[config.mk]
export PLATFORM = ihp-sg13g2
export DESIGN_NAME = apb_sincos_gen
export DESIGN_NICKNAME = d
export VERILOG_FILES = /design/src/rtl/apb_sincos_pkg.sv /design/src/rtl/sincos_quarter_rom.sv /design/src/rtl/apb_sincos_gen.sv
export SDC_FILE = /design/constraint.sdc
export NUM_CORES = 1
export LEC_CHECK = 0
export BUFFER_PORTS_ARGS = -buffer_cell sg13g2_buf_2
export CAP_MARGIN = 25
export CORE_ASPECT_RATIO = 1.75
export CORE_MARGIN = 17
export CORE_UTILIZATION = 50
export CTS_CLUSTER_DIAMETER = 60
export DETAILED_ROUTE_END_ITERATION = 12
export GPL_TIMING_DRIVEN = 1
export PLACE_DENSITY = 0.84
export SYNTH_ARGS = -nofsm -noshare
export SYNTH_HDL_FRONTEND = slang
export SYNTH_SLANG_ARGS = --single-unit
export TNS_END_PERCENT = 50
[constraint.sdc]
create_clock -name PCLK -period 2.9 [get_ports PCLK]
set_input_delay 0.435 -clock PCLK [delete_from_list [all_inputs] [get_ports PCLK]]
set_output_delay 0.435 -clock PCLK [all_outputs]
set_load 0.02 [all_outputs]
[src/rtl/apb_sincos_pkg.sv]
`default_nettype none
// ============================================================================
// Module : apb_sincos_pkg
// Brief  : Shared definitions for the APB sin/cos generator. This package
//          holds the register offsets, the CTRL/STATUS bit indices, the
//          compute-FSM state type, and the constant function that builds
//          the quarter-wave table.
// Rev    : 1.0  initial release
// ============================================================================
package apb_sincos_pkg;

    // Register byte offsets (PADDR[4:0])
    localparam logic [4:0] c_addr_ctrl   = 5'h00;
    localparam logic [4:0] c_addr_phase  = 5'h04;
    localparam logic [4:0] c_addr_step   = 5'h08;
    localparam logic [4:0] c_addr_sin    = 5'h0C;
    localparam logic [4:0] c_addr_cos    = 5'h10;
    localparam logic [4:0] c_addr_status = 5'h14;

    // CTRL / STATUS bit positions
    localparam int c_ctrl_auto   = 0;
    localparam int c_ctrl_irq_en = 1;
    localparam int c_status_busy = 0;
    localparam int c_status_done = 1;

    typedef enum logic [1:0] {
        IDLE   = 2'd0,
        RD_SIN = 2'd1,
        RD_COS = 2'd2,
        WB     = 2'd3
    } state_t;

    // Fixed-point helpers for the table generator (2^30 scaling)
    localparam longint c_fx_one = 64'sd1073741824;
    localparam longint c_fx_pi  = 64'sd3373259426;

    // round(full_scale * sin(k*pi/(2q))) evaluated at elaboration time with a
    // Taylor series in 64-bit fixed point. The angle never exceeds pi/2, so
    // every intermediate product stays below 2^62. The truncation error is
    // around 1e-9, which is far below one output LSB.
    function automatic longint f_rom_value(input int k, input int q, input longint full_scale);
        longint x;
        longint term;
        longint sum;
        x    = (c_fx_pi * longint'(k)) / (64'sd2 * longint'(q));
        term = x;
        sum  = x;
        for (int n = 1; n <= 8; n++) begin
            term = -((term * x) / c_fx_one);
            term = (term * x) / c_fx_one;
            term = term / longint'((2 * n) * (2 * n + 1));
            sum  = sum + term;
        end
        return (sum * full_scale + c_fx_one / 2) / c_fx_one;
    endfunction

endpackage
`default_nettype wire

[src/rtl/sincos_quarter_rom.sv]
`default_nettype none
// ============================================================================
// Module : sincos_quarter_rom
// Brief  : Quarter-wave sine table with a one-cycle synchronous read.
//          Entry k holds round((2^(DATA_W-1)-1) * sin(k*pi/(2Q))), where
//          Q = 2^(PHASE_BITS-2) and k = 0..Q. Addresses above Q return 0.
// Ports  : clk     in   clock
//          rst_n   in   asynchronous active-low reset (clears the output)
//          i_addr  in   table index, PHASE_BITS-1 bits
//          o_data  out  registered unsigned magnitude, DATA_W bits
// Rev    : 1.0  initial release
// ============================================================================
module sincos_quarter_rom
    import apb_sincos_pkg::*;
#(
    parameter int DATA_W     = 16,
    parameter int PHASE_BITS = 6
) (
    input  logic                  clk,
    input  logic                  rst_n,
    input  logic [PHASE_BITS-2:0] i_addr,
    output logic [DATA_W-1:0]     o_data
);

    localparam int     c_q           = 1 << (PHASE_BITS - 2);
    localparam int     c_entries     = 1 << (PHASE_BITS - 1);
    localparam longint c_full_scale  = (longint'(1) << (DATA_W - 1)) - 1;

    // The table spans the full address range, so an index can never fall
    // outside it. Slots above Q are never addressed by the fold logic.
    logic [DATA_W-1:0] w_table [c_entries];

    for (genvar k = 0; k < c_entries; k++) begin : g_rom
        localparam logic [DATA_W-1:0] c_entry =
            (k <= c_q) ? DATA_W'(f_rom_value(k, c_q, c_full_scale)) : {DATA_W{1'b0}};
        assign w_table[k] = c_entry;
    end

    logic [DATA_W-1:0] r_data;

    always_ff @(posedge clk or negedge rst_n) begin
        if (!rst_n) begin
            r_data <= '0;
        end else begin
            r_data <= w_table[i_addr];
        end
    end

    assign o_data = r_data;

endmodule
`default_nettype wire

[src/rtl/apb_sincos_gen.sv]
`default_nettype none
// ============================================================================
// Module : apb_sincos_gen
// Brief  : APB3 slave that computes signed Q1.(DATA_W-1) sin and cos of
//          phase p*2*pi/2^PHASE_BITS. It folds a quarter-wave table and runs
//          a 3-cycle compute FSM. A SIN/COS read during a compute is held
//          with wait states. Optional auto-step (NCO sweep) and a level
//          done interrupt are provided.
// Ports  : PCLK     in   clock
//          PRESETn  in   asynchronous active-low reset
//          PSEL     in   APB select
//          PENABLE  in   APB access phase
//          PWRITE   in   1 = write, 0 = read
//          PADDR    in   byte address, [4:0] decoded
//          PWDATA   in   write data
//          PRDATA   out  read data (sin/cos sign-extended)
//          PREADY   out  transfer complete (combinational)
//          PSLVERR  out  unmapped address or write to SIN/COS
//          irq      out  STATUS.DONE & CTRL.IRQ_EN
// Rev    : 1.0  initial release
// ============================================================================
module apb_sincos_gen
    import apb_sincos_pkg::*;
#(
    parameter int DATA_W     = 16,
    parameter int PHASE_BITS = 6
) (
    input  logic        PCLK,
    input  logic        PRESETn,
    input  logic        PSEL,
    input  logic        PENABLE,
    input  logic        PWRITE,
    input  logic [31:0] PADDR,
    input  logic [31:0] PWDATA,
    output logic [31:0] PRDATA,
    output logic        PREADY,
    output logic        PSLVERR,
    output logic        irq
);

    // Q as a table address and as a phase offset (quarter period)
    localparam logic [PHASE_BITS-2:0] c_q_addr  = {1'b1, {(PHASE_BITS-2){1'b0}}};
    localparam logic [PHASE_BITS-1:0] c_q_phase = {2'b01, {(PHASE_BITS-2){1'b0}}};

    state_t                r_state;
    logic [1:0]            r_ctrl;
    logic [PHASE_BITS-1:0] r_phase;
    logic [PHASE_BITS-1:0] r_step;
    logic [DATA_W-1:0]     r_sin;
    logic [DATA_W-1:0]     r_cos;
    logic [DATA_W-1:0]     r_sin_mag;
    logic                  r_done;

    logic                  w_access;
    logic                  w_busy;
    logic [4:0]            w_addr;
    logic                  w_is_ctrl, w_is_phase, w_is_step, w_is_sin, w_is_cos, w_is_status;
    logic                  w_mapped;
    logic                  w_ro_write;
    logic                  w_stall;
    logic                  w_wr_ok;
    logic                  w_rd_ok;
    logic                  w_phase_wr;
    logic                  w_auto_step;
    logic                  w_start;
    logic [PHASE_BITS-1:0] w_phase_next;
    logic [PHASE_BITS-1:0] w_cos_phase;
    logic [PHASE_BITS-1:0] w_rom_phase;
    logic [PHASE_BITS-3:0] w_idx;
    logic [PHASE_BITS-2:0] w_rom_addr;
    logic [DATA_W-1:0]     w_rom_data;
    logic [31:0]           w_rdata;
    logic                  w_unused;

    // ------------------------------------------------------------------
    // APB decode and handshake
    // ------------------------------------------------------------------
    assign w_access    = PSEL & PENABLE;
    assign w_busy      = (r_state != IDLE);
    assign w_addr      = PADDR[4:0];
    assign w_is_ctrl   = (w_addr == c_addr_ctrl);
    assign w_is_phase  = (w_addr == c_addr_phase);
    assign w_is_step   = (w_addr == c_addr_step);
    assign w_is_sin    = (w_addr == c_addr_sin);
    assign w_is_cos    = (w_addr == c_addr_cos);
    assign w_is_status = (w_addr == c_addr_status);
    assign w_mapped    = w_is_ctrl | w_is_phase | w_is_step | w_is_sin | w_is_cos | w_is_status;
    assign w_ro_write  = PWRITE & (w_is_sin | w_is_cos);

    // A result read during a compute waits until the writeback has landed.
    assign w_stall     = ~PWRITE & (w_is_sin | w_is_cos) & w_busy;
    assign PREADY      = w_access & ~w_stall;
    assign PSLVERR     = PREADY & (~w_mapped | w_ro_write);

    assign w_wr_ok     = PREADY & PWRITE & w_mapped & ~w_ro_write;
    assign w_rd_ok     = PREADY & ~PWRITE & w_mapped;

    assign w_phase_wr  = w_wr_ok & w_is_phase;
    assign w_auto_step = w_rd_ok & w_is_cos & r_ctrl[c_ctrl_auto] & ~w_busy;
    assign w_start     = w_phase_wr | w_auto_step;
    assign w_phase_next = w_phase_wr ? PWDATA[PHASE_BITS-1:0] : (r_phase + r_step);

    always_comb begin
        w_rdata = '0;
        case (w_addr)
            c_addr_ctrl:   w_rdata = 32'(r_ctrl);
            c_addr_phase:  w_rdata = 32'(r_phase);
            c_addr_step:   w_rdata = 32'(r_step);
            c_addr_sin:    w_rdata = 32'(signed'(r_sin));
            c_addr_cos:    w_rdata = 32'(signed'(r_cos));
            c_addr_status: w_rdata = 32'({r_done, w_busy});
            default:       w_rdata = '0;
        endcase
    end

    // The read mux only changes at writeback, so data stays stable during a
    // stalled read and then shows the new value when PREADY rises.
    assign PRDATA = (w_access & ~PWRITE) ? w_rdata : 32'd0;

    assign irq = r_done & r_ctrl[c_ctrl_irq_en];

    // ------------------------------------------------------------------
    // Quadrant fold: quadrants 1 and 3 mirror the table (Q - idx).
    // RD_SIN addresses sin(p); RD_COS addresses sin(p+Q) = cos(p).
    // ------------------------------------------------------------------
    assign w_cos_phase = r_phase + c_q_phase;
    assign w_rom_phase = (r_state == RD_COS) ? w_cos_phase : r_phase;
    assign w_idx       = w_rom_phase[PHASE_BITS-3:0];
    assign w_rom_addr  = w_rom_phase[PHASE_BITS-2] ? (c_q_addr - {1'b0, w_idx})
                                                   : {1'b0, w_idx};

    sincos_quarter_rom #(
        .DATA_W     (DATA_W),
        .PHASE_BITS (PHASE_BITS)
    ) u_rom (
        .clk    (PCLK),
        .rst_n  (PRESETn),
        .i_addr (w_rom_addr),
        .o_data (w_rom_data)
    );

    // ------------------------------------------------------------------
    // Registers and compute FSM
    // ------------------------------------------------------------------
    always_ff @(posedge PCLK or negedge PRESETn) begin
        if (!PRESETn) begin
            r_state   <= IDLE;
            r_ctrl    <= '0;
            r_phase   <= '0;
            r_step    <= '0;
            r_sin     <= '0;
            r_cos     <= '0;
            r_sin_mag <= '0;
            r_done    <= 1'b0;
        end else begin
            if (w_wr_ok && w_is_ctrl) begin
                r_ctrl <= PWDATA[1:0];
            end
            if (w_wr_ok && w_is_step) begin
                r_step <= PWDATA[PHASE_BITS-1:0];
            end
            if (w_start) begin
                r_phase <= w_phase_next;
            end

            // A completing writeback takes priority over a same-cycle W1C.
            if (r_state == WB && !w_start) begin
                r_done <= 1'b1;
            end else if (w_wr_ok && w_is_status && PWDATA[c_status_done]) begin
                r_done <= 1'b0;
            end

            case (r_state)
                IDLE: begin
                    r_state <= IDLE;
                end
                RD_SIN: begin
                    r_state <= RD_COS;
                end
                RD_COS: begin
                    r_sin_mag <= w_rom_data;
                    r_state   <= WB;
                end
                WB: begin
                    // A restart arriving in this cycle discards the old result.
                    if (!w_start) begin
                        r_sin <= r_phase[PHASE_BITS-1]     ? -r_sin_mag  : r_sin_mag;
                        r_cos <= w_cos_phase[PHASE_BITS-1] ? -w_rom_data : w_rom_data;
                    end
                    r_state <= IDLE;
                end
                default: begin
                    r_state <= IDLE;
                end
            endcase

            // New phase (write or auto-step) restarts the compute from scratch.
            if (w_start) begin
                r_state <= RD_SIN;
            end
        end
    end

    assign w_unused = ^{PADDR[31:5], PWDATA[31:PHASE_BITS]};

endmodule
`default_nettype wire

Word level (Yosys, flattened, before mapping)
Memory sizes are Yosys's and may differ from the RTL's. A register that Yosys moved wholly into a read port is not among the register bits.
Index checks and enable logic that the tools add are counted.
Word-level totals
  bits in writable memories: 0
  bits in read-only memories: 512
  bits in latches: 0
  bits in registers: 65
  word-level logic and storage cells: 78
  bits of input ports: 69
  memories: 1
  output and inout bits: 35
Memories
  (no name shown): depth 32, bits a word 16, rd ports 1, clocked after memory_dff 1, wr ports 0, line sincos_quarter_rom.sv:45  | r_data <= w_table[i_addr];
Operators by class
  add/sub/neg operators: 5
  shift operators: 0
  $lt $le $gt $ge: 0
  eq/ne operators: 8
  multiply operators: 0
  muxes and demuxes: 11
  reduce and logical (&&, ||, !) cells: 13
  bitwise operators: 32
  div/mod/pow operators: 0
Operators with widths (count)
  one-hot mux 32 bit (6 select lines): 1
  two-way mux 16 bit: 2
  two-way mux 32 bit: 1
  negation 16 bit: 2
  AND 1 bit: 17
  == test 5 x 4 -> 1 bit, second input constant: 2
  == test 5 bit, second input constant: 2
  two-way mux 5 bit: 2
  OR 1 bit: 8
  adder 6 x 5 -> 6 bit, second input constant: 1
  adder 6 bit: 1
  two-way mux 6 bit: 1
  inverter 1 bit: 6
  inverter 5 -> 6 bit: 1
  one-hot mux 2 bit (3 select lines): 1
  == test 5 x 3 -> 1 bit, second input constant: 1
  logical AND 1 bit: 5
  zero test 5 bit: 1
  subtractor 5 x 4 -> 5 bit, first input constant: 1
  == test 2 bit, second input constant: 2
  nonzero test 2 bit: 2
  == test 2 x 1 -> 1 bit, second input constant: 1
  zero test 1 bit: 2
  zero test 2 bit: 1
  other kinds (4): 5

Longest topological paths before layout
Gate-level depths: netlist of run 1.
  word-level depth: 15
  depth in mapped cells: 9
  mapped depth without buffers: 6

Modules after synthesis
Synthesis of run 1 repeated with hierarchy kept, for this count alone.
Unflattened totals
  cells, all modules: 548
  area, all modules: 8809.5 um^2
Modules (own cells, without submodules)
  apb_sincos_gen: sequential area each 3184.3 um^2, area each 7039.0 um^2, cells each 434, times used 1
  sincos_quarter_rom: sequential area each 734.8 um^2, area each 1770.6 um^2, cells each 114, times used 1

Least setup slack after synthesis of run 1
No wires, ideal clock.
  path type: input to output
  from: in PADDR[4]
  to: out PRDATA[16]
  data arrival time: 1703 ps
  cell stages on the path: 9
  required time: 2465 ps
  setup slack: 762 ps
  cells stage by stage: buf_2 inv_1 and3_1 buf_2 and2_1 buf_2 a22oi_1 nor2_1 buf_1
Between the ends
  longest elaborated chain between the ends: 3
  elaborated cells on any way between the ends: 8
  those cells by class: eq/ne: 5; mux: 2; reduce/logical: 1
RTL lines
  start: declaration: line apb_sincos_gen.sv:33  | input logic [31:0] PADDR,
  == test 5 bit (tied with other cells): line apb_sincos_gen.sv:105  | case (w_addr)
  one-hot mux 32 bit (6 select lines) (*): line apb_sincos_gen.sv:105
  two-way mux 32 bit (*): line apb_sincos_gen.sv:118  | assign PRDATA = (w_access & ~PWRITE) ? w_rdata : 32'd0;
  end: declaration: line apb_sincos_gen.sv:35  | output logic [31:0] PRDATA,
Mark *: on every way between the ends. The rest lies on a longest branch, timed or not.

Final worst setup path of run 1
  from: in PADDR[0]
  to: out PRDATA[27]
Same word-level chain as after synthesis.

==> summary.txt, run 1 <==
status - finished, violations left
failing checks - fanout limit
Mean Syn Cell Area - 15.36 sq um
Worst EP required - 2.47 ns
1st-pass router iterations - 4
max-fanout violation count - 1
sw power - 0.001080 W
post-route cell area - 0.01005 sq mm
Antenna Cells - 0
vias in the first global route - 4239
synthesized net count - 654
leading post-synthesis cells by cell area - dfrbpq_1, o21ai_1, mux2_1
Hold WC Path Type - flip-flop to flip-flop
Die Y-Extent - 211.4 microns
global-route wire length before repair - 28620 microns
Via Count - 4692
TNS Setup - 0 ns
# DRC - 0
Yosys top cell area share - 43.07%
Starting Density - 51.27%
final antenna-violating net count - 0
DP Wirelength - 13980 microns
CTS tree - done
min Tclk post-route - 2.098 ns
switching share of power - 24.98%
final hold vios - 0
Setup crit start kind - primary input
combinational family with the most area after synthesis - simple AND/OR/NAND/NOR gates
simple logic cell fraction of the synthesized area - 19.75%
CP max FO - 8
Max H-tree Level - 4
root buf cell - buf_8
CTS Hold Bufs - 0
cell-internal power - 0.003242 W
Worst-path clk slew - 0.03 ns
Power Dens Cells - 430.1 mW/mm^2
placed cell areas - 0.009295 sq mm
synth unique cells - 33
Slew HR - 86.40%
Yosys top cell by area - dfrbpq_1
unrepaired setup endpoints after global routing - no
Port Buf Inserts - 50
Logic pwr share - 21.4%
layout cell share with drive strength beyond 1 - 11.47%
area of the multi-input gates - 0.004414 sq mm
Overflow after GRT - 0
max cap viols - 0
Clock Sinks - 79
Worst-Margin Slew - 0.3411 ns
XOR/XNOR Fraction of Synth Area - 6.461%
Leak - 541.2 nW
Mapped Cells - 585
CTS Buf Count - 17
setup violators final - 0
Syn-to-layout area delta - 11.83%
flops & latches, synth - 79
sequential share of power - 51.5%
Clk pwr share - 27.0%
die area - 0.02861 sq mm
Die W - 135.3 microns
Critical Path AT - 1.66 ns
Worst VDD drop - 4038 uV
Tap Cells - 0
CORE AREA - 0.01753 sq mm
fin crit share - 72.35%
Most used DFF post-synth - dfrbpq_1
crit path capture type - output pin
Seq/Total Area, Yosys - 43.07%
Final Slew Violations - 0
Clock Path Buffers - 2
vias per cell - 7.174
Fin Clk Skew - 0.009108 ns
filler instances - 883
fmax - 476.6 MHz
storage element area - 0.003870 sq mm
1st-iter DRT viols - 457
average wire per standard cell - 27.95 microns
synth warn - 1
initial antenna violation count - 0
nets - 724
Syn Std Cell Area - 0.008987 sq mm
proportion of synthesized area in mux cells - 6.300%
# IOs - 104
most frequent cells after synthesis - dfrbpq_1, o21ai_1, nand2_1
clock latency at the later pin of the worst-skew pair - 0.30 ns
Compound-Gate Fraction of Synth Area - 16.61%
Core Rows - 46
postcts setup bufs - 0
critical path start-end classification - primary input to output pin
post_cts resized - 0
GRT Overall Usage - 8.779%
WL final - 18280 microns
gpl congestion - 0.4628
largest net degree at the start of global routing - 17
count leader, synth - dfrbpq_1
==> worst max-delay path: stages <==
cell and delay [ns]:
buf_2 0.07, nor3_2 0.24, and2_1 0.21, a22oi_1 0.09, nor2_1 0.14, buf_1 0.18
buf_1 0.17, buf_2 0.14
==> worst paths after layout <==
path / depth (start not counted) / slack [ns] / to / startpoint
worst max-delay path: 8 / 0.80 / PRDATA[27] / PADDR[0]
worst min register to register: 2 / 0.29 / r_sin[8] / r_sin[8]
worst max register to register: 7 / 1.14 / u_rom.o_data[0] / r_state[1]
max in group asynchronous: 4 / 1.78 / r_sin[11] / PRESETn
min in group asynchronous: 1 / 0.37 / r_done / PRESETn
worst min-delay path: 2 / 0.29 / r_sin[8] / r_sin[8]
==> area by class of cell <==
type                    count  area share (%)
multi-input cells         427           43.92
repair buffers            117           9.352
clock inverters             1         0.05416
inverters                  13          0.7041
clock buffers              17           7.456
flip-flops and latches     79           38.51
==> through the flow <==
stage / total power, W / instances / worst slack (ns) / hold WS, ns / util, %
detailed placement: 0.003126 / 636 / 0.8423 / 0.2763 / 53.03
global route: 0.004502 / 654 / 0.6900 / 0.3041 / 57.34
CTS: 0.004316 / 654 / 0.8101 / 0.2892 / 57.34
finish: 0.004322 / 654 / 0.8019 / 0.2870 / 57.34
global placement: 0.003068 / 636 / 0.8872 / 0.2722 / 53.03
floorplan: 0.002910 / 585 / 0.7624 / 0.2614 / -
==> power groups by stage <==
stage	Clock [W]	Sequential (W)	Combinational (W)
2_1_floorplan	0	0.00216	0.000751
3_3_place_gp	0	0.00221	0.000854
3_5_place_dp	0	0.00223	0.000894
4_1_cts	0.00118	0.00223	0.000913
5_1_grt	0.00122	0.00226	0.00102
6_report	0.00117	0.00223	0.000926
==> state kept, by name (all words and copies together) (netlist names) <==
name	cells
r_done	1
r_cos	16
r_phase	6
u_rom.o_data	15
r_sin_mag	15
r_sin	16
r_ctrl	2
r_step	6
r_state	2
==> layer usage <==
| metal | track usage (%) | wire length [microns] | up-vias | share of wire (%) |
|---|---|---|---|---|
| Metal2 | 26.75 | 10510 | 2196 | 58 |
| Metal5 | 0 | 39 | - | 0.21 |
| Metal4 | 0.1728 | 1493 | 4 | 8.2 |
| Metal1 | - | - | 2223 | - |
| Metal3 | 9.881 | 6234 | 269 | 34 |
==> placed cells by master, fill, tap and decap left out, drive strengths merged <==
cell type,instances
and2,7
nand2b,6
nand3,16
o21ai,73
nand4,7
nor3,16
dfrbpq,79
a21o,9
nor2b,4
or2,3
a22oi,24
nand3b,7
and3,4
nor2,54
xnor2,18
xor2,22
inv,14
a221oi,12
and4,2
or3,1
nor4,8
nand2,72
a21oi,31
mux2,31
buf,134
==> cell families after synthesis <==
group / after synthesis
buffers and inverters: 79
DFF: 79
xor gates and xnor gates: 40
and+or+nand+nor: 207
muxes: 31
AOI/OAI and AO/OA: 149
Note: power is estimated with default switching activity, not from simulation.
==> inputs of run 2 (changes only) <==
- PLACE_DENSITY: 0.84 -> 0.87
- clock period: 2.9 -> 1.68 ns (I/O delays scaled with it)
==> run 2 against run 1 <==
The run still ends with fanout limit unresolved. First-iteration DRC count rose by 6.8%. Power increased by 75%. Non-clock buffer count increased by 19. Combinational power up 83%. Highest routed layer unchanged.
==> summary.txt, run 2 (synthesized netlist as in run 1, its figures left out) <==
status - finished, violations left (unchanged)
failing checks - fanout limit (unchanged)
Syn-to-layout area delta - 13.99% (was 11.83%)
fin crit share - 92.10%
CTS Hold Bufs - 0 (unchanged)
unrepaired setup endpoints after global routing - no (unchanged)
Slew HR - 86.61% (was 86.40%)
Via Count - 4857 (was 4692)
1st-iter DRT viols - 488 (was 457)
WHS - 0.1471 ns (was 0.2870 ns)
layout cell share with drive strength beyond 1 - 12.78% (was 11.47%)
initial antenna violation count - 0 (unchanged)
crit-path most repeated cell - buf_2
Clock Sinks - 79 (unchanged)
Overflow after GRT - 0 (unchanged)
vias in the first global route - 4375 (was 4239)
Fin Clk Skew - 0.006017 ns (was 0.009108 ns)
1st-pass router iterations - 5 (was 4)
nets - 743 (was 724)
WL final - 19290 microns (was 18280 microns)
pre-CTS setup slack - 0.1176 ns (was 0.8423 ns)
# IOs - 104 (unchanged)
placed cell areas - 0.009489 sq mm (was 0.009295 sq mm)
Setup WS post-layout - 0.1327 ns (was 0.8019 ns)
max cap viols - 0 (unchanged)
min Tclk post-route - 1.547 ns
post-route cell area - 0.01024 sq mm (was 0.01005 sq mm)
Worst VDD drop - 8621 uV (was 4038 uV)
max-fanout violation count - 1 (unchanged)
average wire per standard cell - 28.67 microns (was 27.95 microns)
CP max FO - 8 (unchanged)
slowest cell on the critical path - and3_1 (was nor3_2)
CTS Buf Count - 17 (unchanged)
# DRC - 0 (unchanged)
Clock Path Buffers - 2 (unchanged)
clock latency at the later pin of the worst-skew pair - 0.29 ns (was 0.30 ns)
fmax - 646.3 MHz
Power Dens Cells - 737.9 mW/mm^2 (was 430.1 mW/mm^2)
Die Y-Extent - 211.4 microns (unchanged)
Worst-path clk slew - 0.03 ns (about the same)
final hold vios - 0 (unchanged)
largest net degree at the start of global routing - 17 (unchanged)
commonest non-fill, non-tap cell in the layout - dfrbpq_1 (unchanged)
Max H-tree Level - 4 (unchanged)
gpl congestion - 0.4545 (was 0.4628)
DP Wirelength - 14610 microns (was 13980 microns)
Hold WC Path Type - primary input to flip-flop (was flip-flop to flip-flop)
Starting Density - 51.27% (unchanged)
die area - 0.02861 sq mm (unchanged)
most frequent cells in the layout - dfrbpq_1, buf_1, o21ai_1 (was dfrbpq_1, o21ai_1, nand2_1)
global-route wire length before repair - 30380 microns (was 28620 microns)
Die W - 135.3 microns (unchanged)
Worst-Margin Slew - 0.3357 ns (was 0.3411 ns)
critical path's top delay family - simple AND/OR/NAND/NOR gates (unchanged)
Antenna Cells - 0 (unchanged)
GRT Overall Usage - 9.314% (was 8.779%)
CTS tree - done (unchanged)
Leak - 528.6 nW (was 541.2 nW)
Tap Cells - 0 (unchanged)
Worst EP required - 1.43 ns (was 2.47 ns)
setup violators final - 0 (unchanged)
CP peak stage delay - 0.17 ns (was 0.24 ns)
FF-to-FF setup slack - 0.19 ns (was 1.14 ns)
CORE AREA - 0.01753 sq mm (unchanged)
crit-path cells - buf_2, nor2_1, and3_1, and2_1, a22oi_1, nor2_2, buf_8, buf_1, buf_2 (was buf_2, nor3_2, and2_1, a22oi_1, nor2_1, buf_1, buf_1, buf_2)
Critical Path AT - 1.30 ns (was 1.66 ns)
vias per cell - 7.217 (was 7.174)
TNS Setup - 0 ns (unchanged)
postcts setup bufs - 0 (unchanged)
critical path start-end classification - primary input to output pin (unchanged)
Setup crit start kind - primary input (unchanged)
root buf cell - buf_8 (unchanged)
biggest regs - r_cos x16, r_sin x16 (unchanged)
crit path capture type - output pin (unchanged)
Final Slew Violations - 0 (unchanged)
final antenna-violating net count - 0 (unchanged)
post_cts resized - 0 (unchanged)
Port Buf Inserts - 50 (unchanged)
Core Rows - 46 (unchanged)
Buf/Inv on CP - 4 (unchanged)
[run 2: cell count changes in the layout (fill, tap and decap cells not counted), sizes merged]
| cell | change |
|---|---|
| buf | +19 |
[run 2: final cells by class]
class	count	area, sq um
flip-flops and latches	79	3870
clock buffers	17	749.3
fillers	887	7283
clock inverters	1	5.443
repair buffers	136	1130
multi-input cells	427	4418
inverters	13	70.76
[run 2: final timing paths]
path | endpoint | cells past startpoint | startpoint
min in group asynchronous | r_ctrl[0] | 1 | PRESETn
min reg2reg | r_sin[11] | 2 | r_sin[11]
max reg2reg | u_rom.o_data[11] | 7 | r_state[1]
max in group asynchronous | r_sin_mag[2] | 3 | PRESETn
min | r_phase[0] | 3 | PWDATA[0]
max | PRDATA[24] | 9 | PADDR[0]
[run 2: routing by layer]
layer   vias up  global-route usage (%)  part of all wire (%)  wire, microns
Metal1     2262                       -                     -              -
Metal2     2210                   28.24                    55          10580
Metal5        -                       0                  0.11             21
Metal3      380                   10.26                    33           6336
Metal4        5                  0.5969                    12           2358
[run 2: metrics by stage]
stage                     util, %  std cells  total power, W
after floorplan                 -        585        0.005023
after global placement      54.14        655        0.005361
after detailed placement    54.14        655        0.005482
after CTS                   58.45        673        0.007548
after global routing        58.45        673        0.007888
final                       58.45        673        0.007559
[run 2: where the power goes]
part           total [W]  switching (W)  internal [W]
sequential       0.00386       0.000389       0.00347
combinational    0.00169       0.000941      0.000750
clock            0.00201       0.000583       0.00142
total            0.00756        0.00191       0.00565
[run 2: worst min-delay path, stage by stage]
cell and delay [ns]:
buf_2 0.07, nand2_1 0.04, o21ai_1 0.04
==> inputs of run 3 (changes only) <==
- CORE_MARGIN: 17 -> 20
- SYNTH_HIERARCHICAL: not set -> 1
==> run 3 against run 2 <==
The run still ends with fanout limit unresolved. Synthesized cell count shrank 6.3%. Wire length fell by 12%. Sequential share of layout area up 1.8 points. Sequential power grew 4%. Clock power hardly changed. Critical path depth down 1. Setup slack better by 0.0030 ns. Clock skew about the same. Largest cell class unchanged. Largest power group unchanged.
==> summary.txt, run 3 <==
setup violators final - 0 (unchanged)
vias per cell - 6.831 (was 7.217)
Final Slew Violations - 0 (unchanged)
fmax - 647.5 MHz (was 646.3 MHz)
synth warn - 4 (was 1)
layout cell share with drive strength beyond 1 - 14.65% (was 12.78%)
Leak - 517.7 nW (was 528.6 nW)
Mapped Cells - 548 (was 585)
Die W - 140.3 microns (was 135.3 microns)
average wire per standard cell - 26.85 microns (was 28.67 microns)
Setup crit start kind - primary input (unchanged)
post-route cell area - 0.009898 sq mm (was 0.01024 sq mm)
initial antenna violation count - 0 (unchanged)
Port Buf Inserts - 50 (unchanged)
Fin Clk Skew - 0.005973 ns (was 0.006017 ns)
Die Y-Extent - 215.6 microns (was 211.4 microns)
CP max FO - 8 (unchanged)
Worst-path clk slew - 0.03 ns (about the same)
count leader, synth - dfrbpq_1 (unchanged)
crit path capture type - output pin (unchanged)
fin cells - 635 (was 673)
most frequent cells after synthesis - dfrbpq_1, nor2_1, a21oi_1 (was dfrbpq_1, o21ai_1, nand2_1)
biggest regs - r_cos x16, r_sin x16, r_sin_mag x16 (was r_cos x16, r_sin x16)
Clock Sinks - 80 (was 79)
most frequent cells in the layout - dfrbpq_1, buf_1, nor2_1 (was dfrbpq_1, buf_1, o21ai_1)
1st-iter DRT viols - 371 (was 488)
die area - 0.03026 sq mm (was 0.02861 sq mm)
# IOs - 104 (unchanged)
global-route wire length before repair - 26240 microns (was 30380 microns)
final antenna-violating net count - 0 (unchanged)
max cap viols - 0 (unchanged)
nets - 706 (was 743)
Tap Cells - 0 (unchanged)
Core Rows - 45 (was 46)
root buf cell - buf_8 (unchanged)
clock latency at the later pin of the worst-skew pair - 0.30 ns (was 0.29 ns)
gpl congestion - 0.5300 (was 0.4545)
# DRC - 0 (unchanged)
placed cell areas - 0.009105 sq mm (was 0.009489 sq mm)
flops & latches, synth - 80 (was 79)
unrepaired setup endpoints after global routing - no (unchanged)
Max H-tree Level - 4 (unchanged)
largest net degree at the start of global routing - 17 (unchanged)
Seq/Total Area, Yosys - 44.49% (was 43.07%)
Via Count - 4338 (was 4857)
CORE AREA - 0.01698 sq mm (was 0.01753 sq mm)
fin crit share - 91.93% (was 92.10%)
critical path start-end classification - primary input to output pin (unchanged)
Mean Syn Cell Area - 16.08 sq um (was 15.36 sq um)
Hold WC Path Type - primary input to flip-flop (unchanged)
Yosys top cell by area - dfrbpq_1 (unchanged)
Worst-Margin Slew - 0.3591 ns (was 0.3357 ns)
Overflow after GRT - 0 (unchanged)
vias in the first global route - 3870 (was 4375)
post_cts resized - 0 (unchanged)
synth unique cells - 40 (was 33)
Starting Density - 51.88% (was 51.27%)
leading post-synthesis cells by cell area - dfrbpq_1, nor2_1, a21oi_1 (was dfrbpq_1, o21ai_1, mux2_1)
Clock Path Buffers - 2 (unchanged)
CTS tree - done (unchanged)
Worst VDD drop - 10670 uV (was 8621 uV)
DP Wirelength - 13280 microns (was 14610 microns)
1st-pass router iterations - 4 (was 5)
TNS Setup - 0 ns (unchanged)
pre-CTS setup slack - 0.07272 ns (was 0.1176 ns)
Antenna Cells - 0 (unchanged)
GRT Overall Usage - 7.799% (was 9.314%)
Slew HR - 85.68% (was 86.61%)
Layout Utilization - 58.28% (was 58.45%)
final hold vios - 0 (unchanged)
CTS Buf Count - 17 (unchanged)
Syn Std Cell Area - 0.008811 sq mm (was 0.008987 sq mm)
Most used DFF post-synth - dfrbpq_1 (unchanged)
Critical Path AT - 1.29 ns (was 1.30 ns)
commonest non-fill, non-tap cell in the layout - dfrbpq_1 (unchanged)
Cells after DPL - 612 (was 655)
synthesized net count - 617 (was 654)
WL final - 17050 microns (was 19290 microns)
Syn-to-layout area delta - 12.34% (was 13.99%)
failing checks - fanout limit (unchanged)
Power Dens Cells - 797.5 mW/mm^2 (was 737.9 mW/mm^2)
min Tclk post-route - 1.544 ns (was 1.547 ns)
max-fanout violation count - 1 (unchanged)
status - finished, violations left (unchanged)
Worst EP required - 1.43 ns (about the same)
Yosys top cell area share - 44.49% (was 43.07%)
Setup WS post-layout - 0.1357 ns (was 0.1327 ns)
==> run 3: changes by cell type in the layout (fill, tap and decap cells not counted), moves of 7 or more <==
cell	change
nand2_1	-38
o21ai_1	-26
a21oi_1	+24
nor2_1	+16
a221oi_1	-8
a22oi_1	+8
nand3_1	-7
nor2b_1	+7
nor3_1	-7
==> run 3: metrics by stage <==
step           total power, W  hold slack (ns)
5_1_grt              0.008218           0.1227
3_5_place_dp         0.005792           0.2960
3_3_place_gp         0.005674           0.2863
2_1_floorplan        0.005373           0.2711
4_1_cts              0.007847           0.1311
6_report             0.007894           0.1441
==> run 3: area by class of cell <==
cell class                 count  area (sq um)
clock buffer                  17         749.3
fill                         849          7085
inverter                      13         72.58
multi-input combinational    394          4077
sequential                    80          3919
tie                            1         7.258
timing repair buffer         130          1072
==> run 3: logic make-up (layout without fill, tap and decap cells) <==
logic type | count (synthesis) | count (layout) | synth area share, %
AOI/OAI and AO/OA | 146 | 146 | 16.26
DFF | 80 | 80 | 44.49
buffers and inverters | 73 | 160 | 9.206
other | 1 | 1 | 0.08238
and+or+nand+nor | 180 | 180 | 17.71
xor gates and xnor gates | 43 | 43 | 7.085
muxes | 25 | 25 | 5.170
==> run 3: repair_timing <==
action                     in CTS  in global routing
setup endpoints to repair       0                  2
hold buffers                    0                  0
setup buffers                   0                  6
==> run 3: report_power, final <==
group | switching [W] | internal (W)
combinational | 0.000981 | 0.000871
sequential | 0.000416 | 0.00361
clock | 0.000590 | 0.00142
total | 0.00199 | 0.00591
==> run 3: routing by layer <==
layer,track usage (%),up-vias,wire length [microns]
Metal5,0,-,0
Metal4,0.6878,0,1526
Metal3,8.536,243,5564
Metal2,24.18,1988,9957
Metal1,-,2107,-
==> run 3: final timing paths <==
check,from,to,slack (ns),cells past startpoint
min in group asynchronous,PRESETn,r_cos[1],0.19,1
max in group asynchronous,PRESETn,r_cos[15],0.93,3
setup reg to reg,r_state[0],u_rom/o_data[6],0.15,9
setup / recovery,PADDR[0],PRDATA[25],0.14,8
hold reg to reg,r_cos[11],r_cos[11],0.31,2
hold / removal,PWDATA[0],r_phase[0],0.14,3
==> run 3: worst max-delay path, cell delays in order <==
cell	delay (ns)
buf_2	0.07
nor2_1	0.14
and3_1	0.19
a22oi_1	0.09
nor2_2	0.12
buf_2	0.14
buf_1	0.15
buf_2	0.14
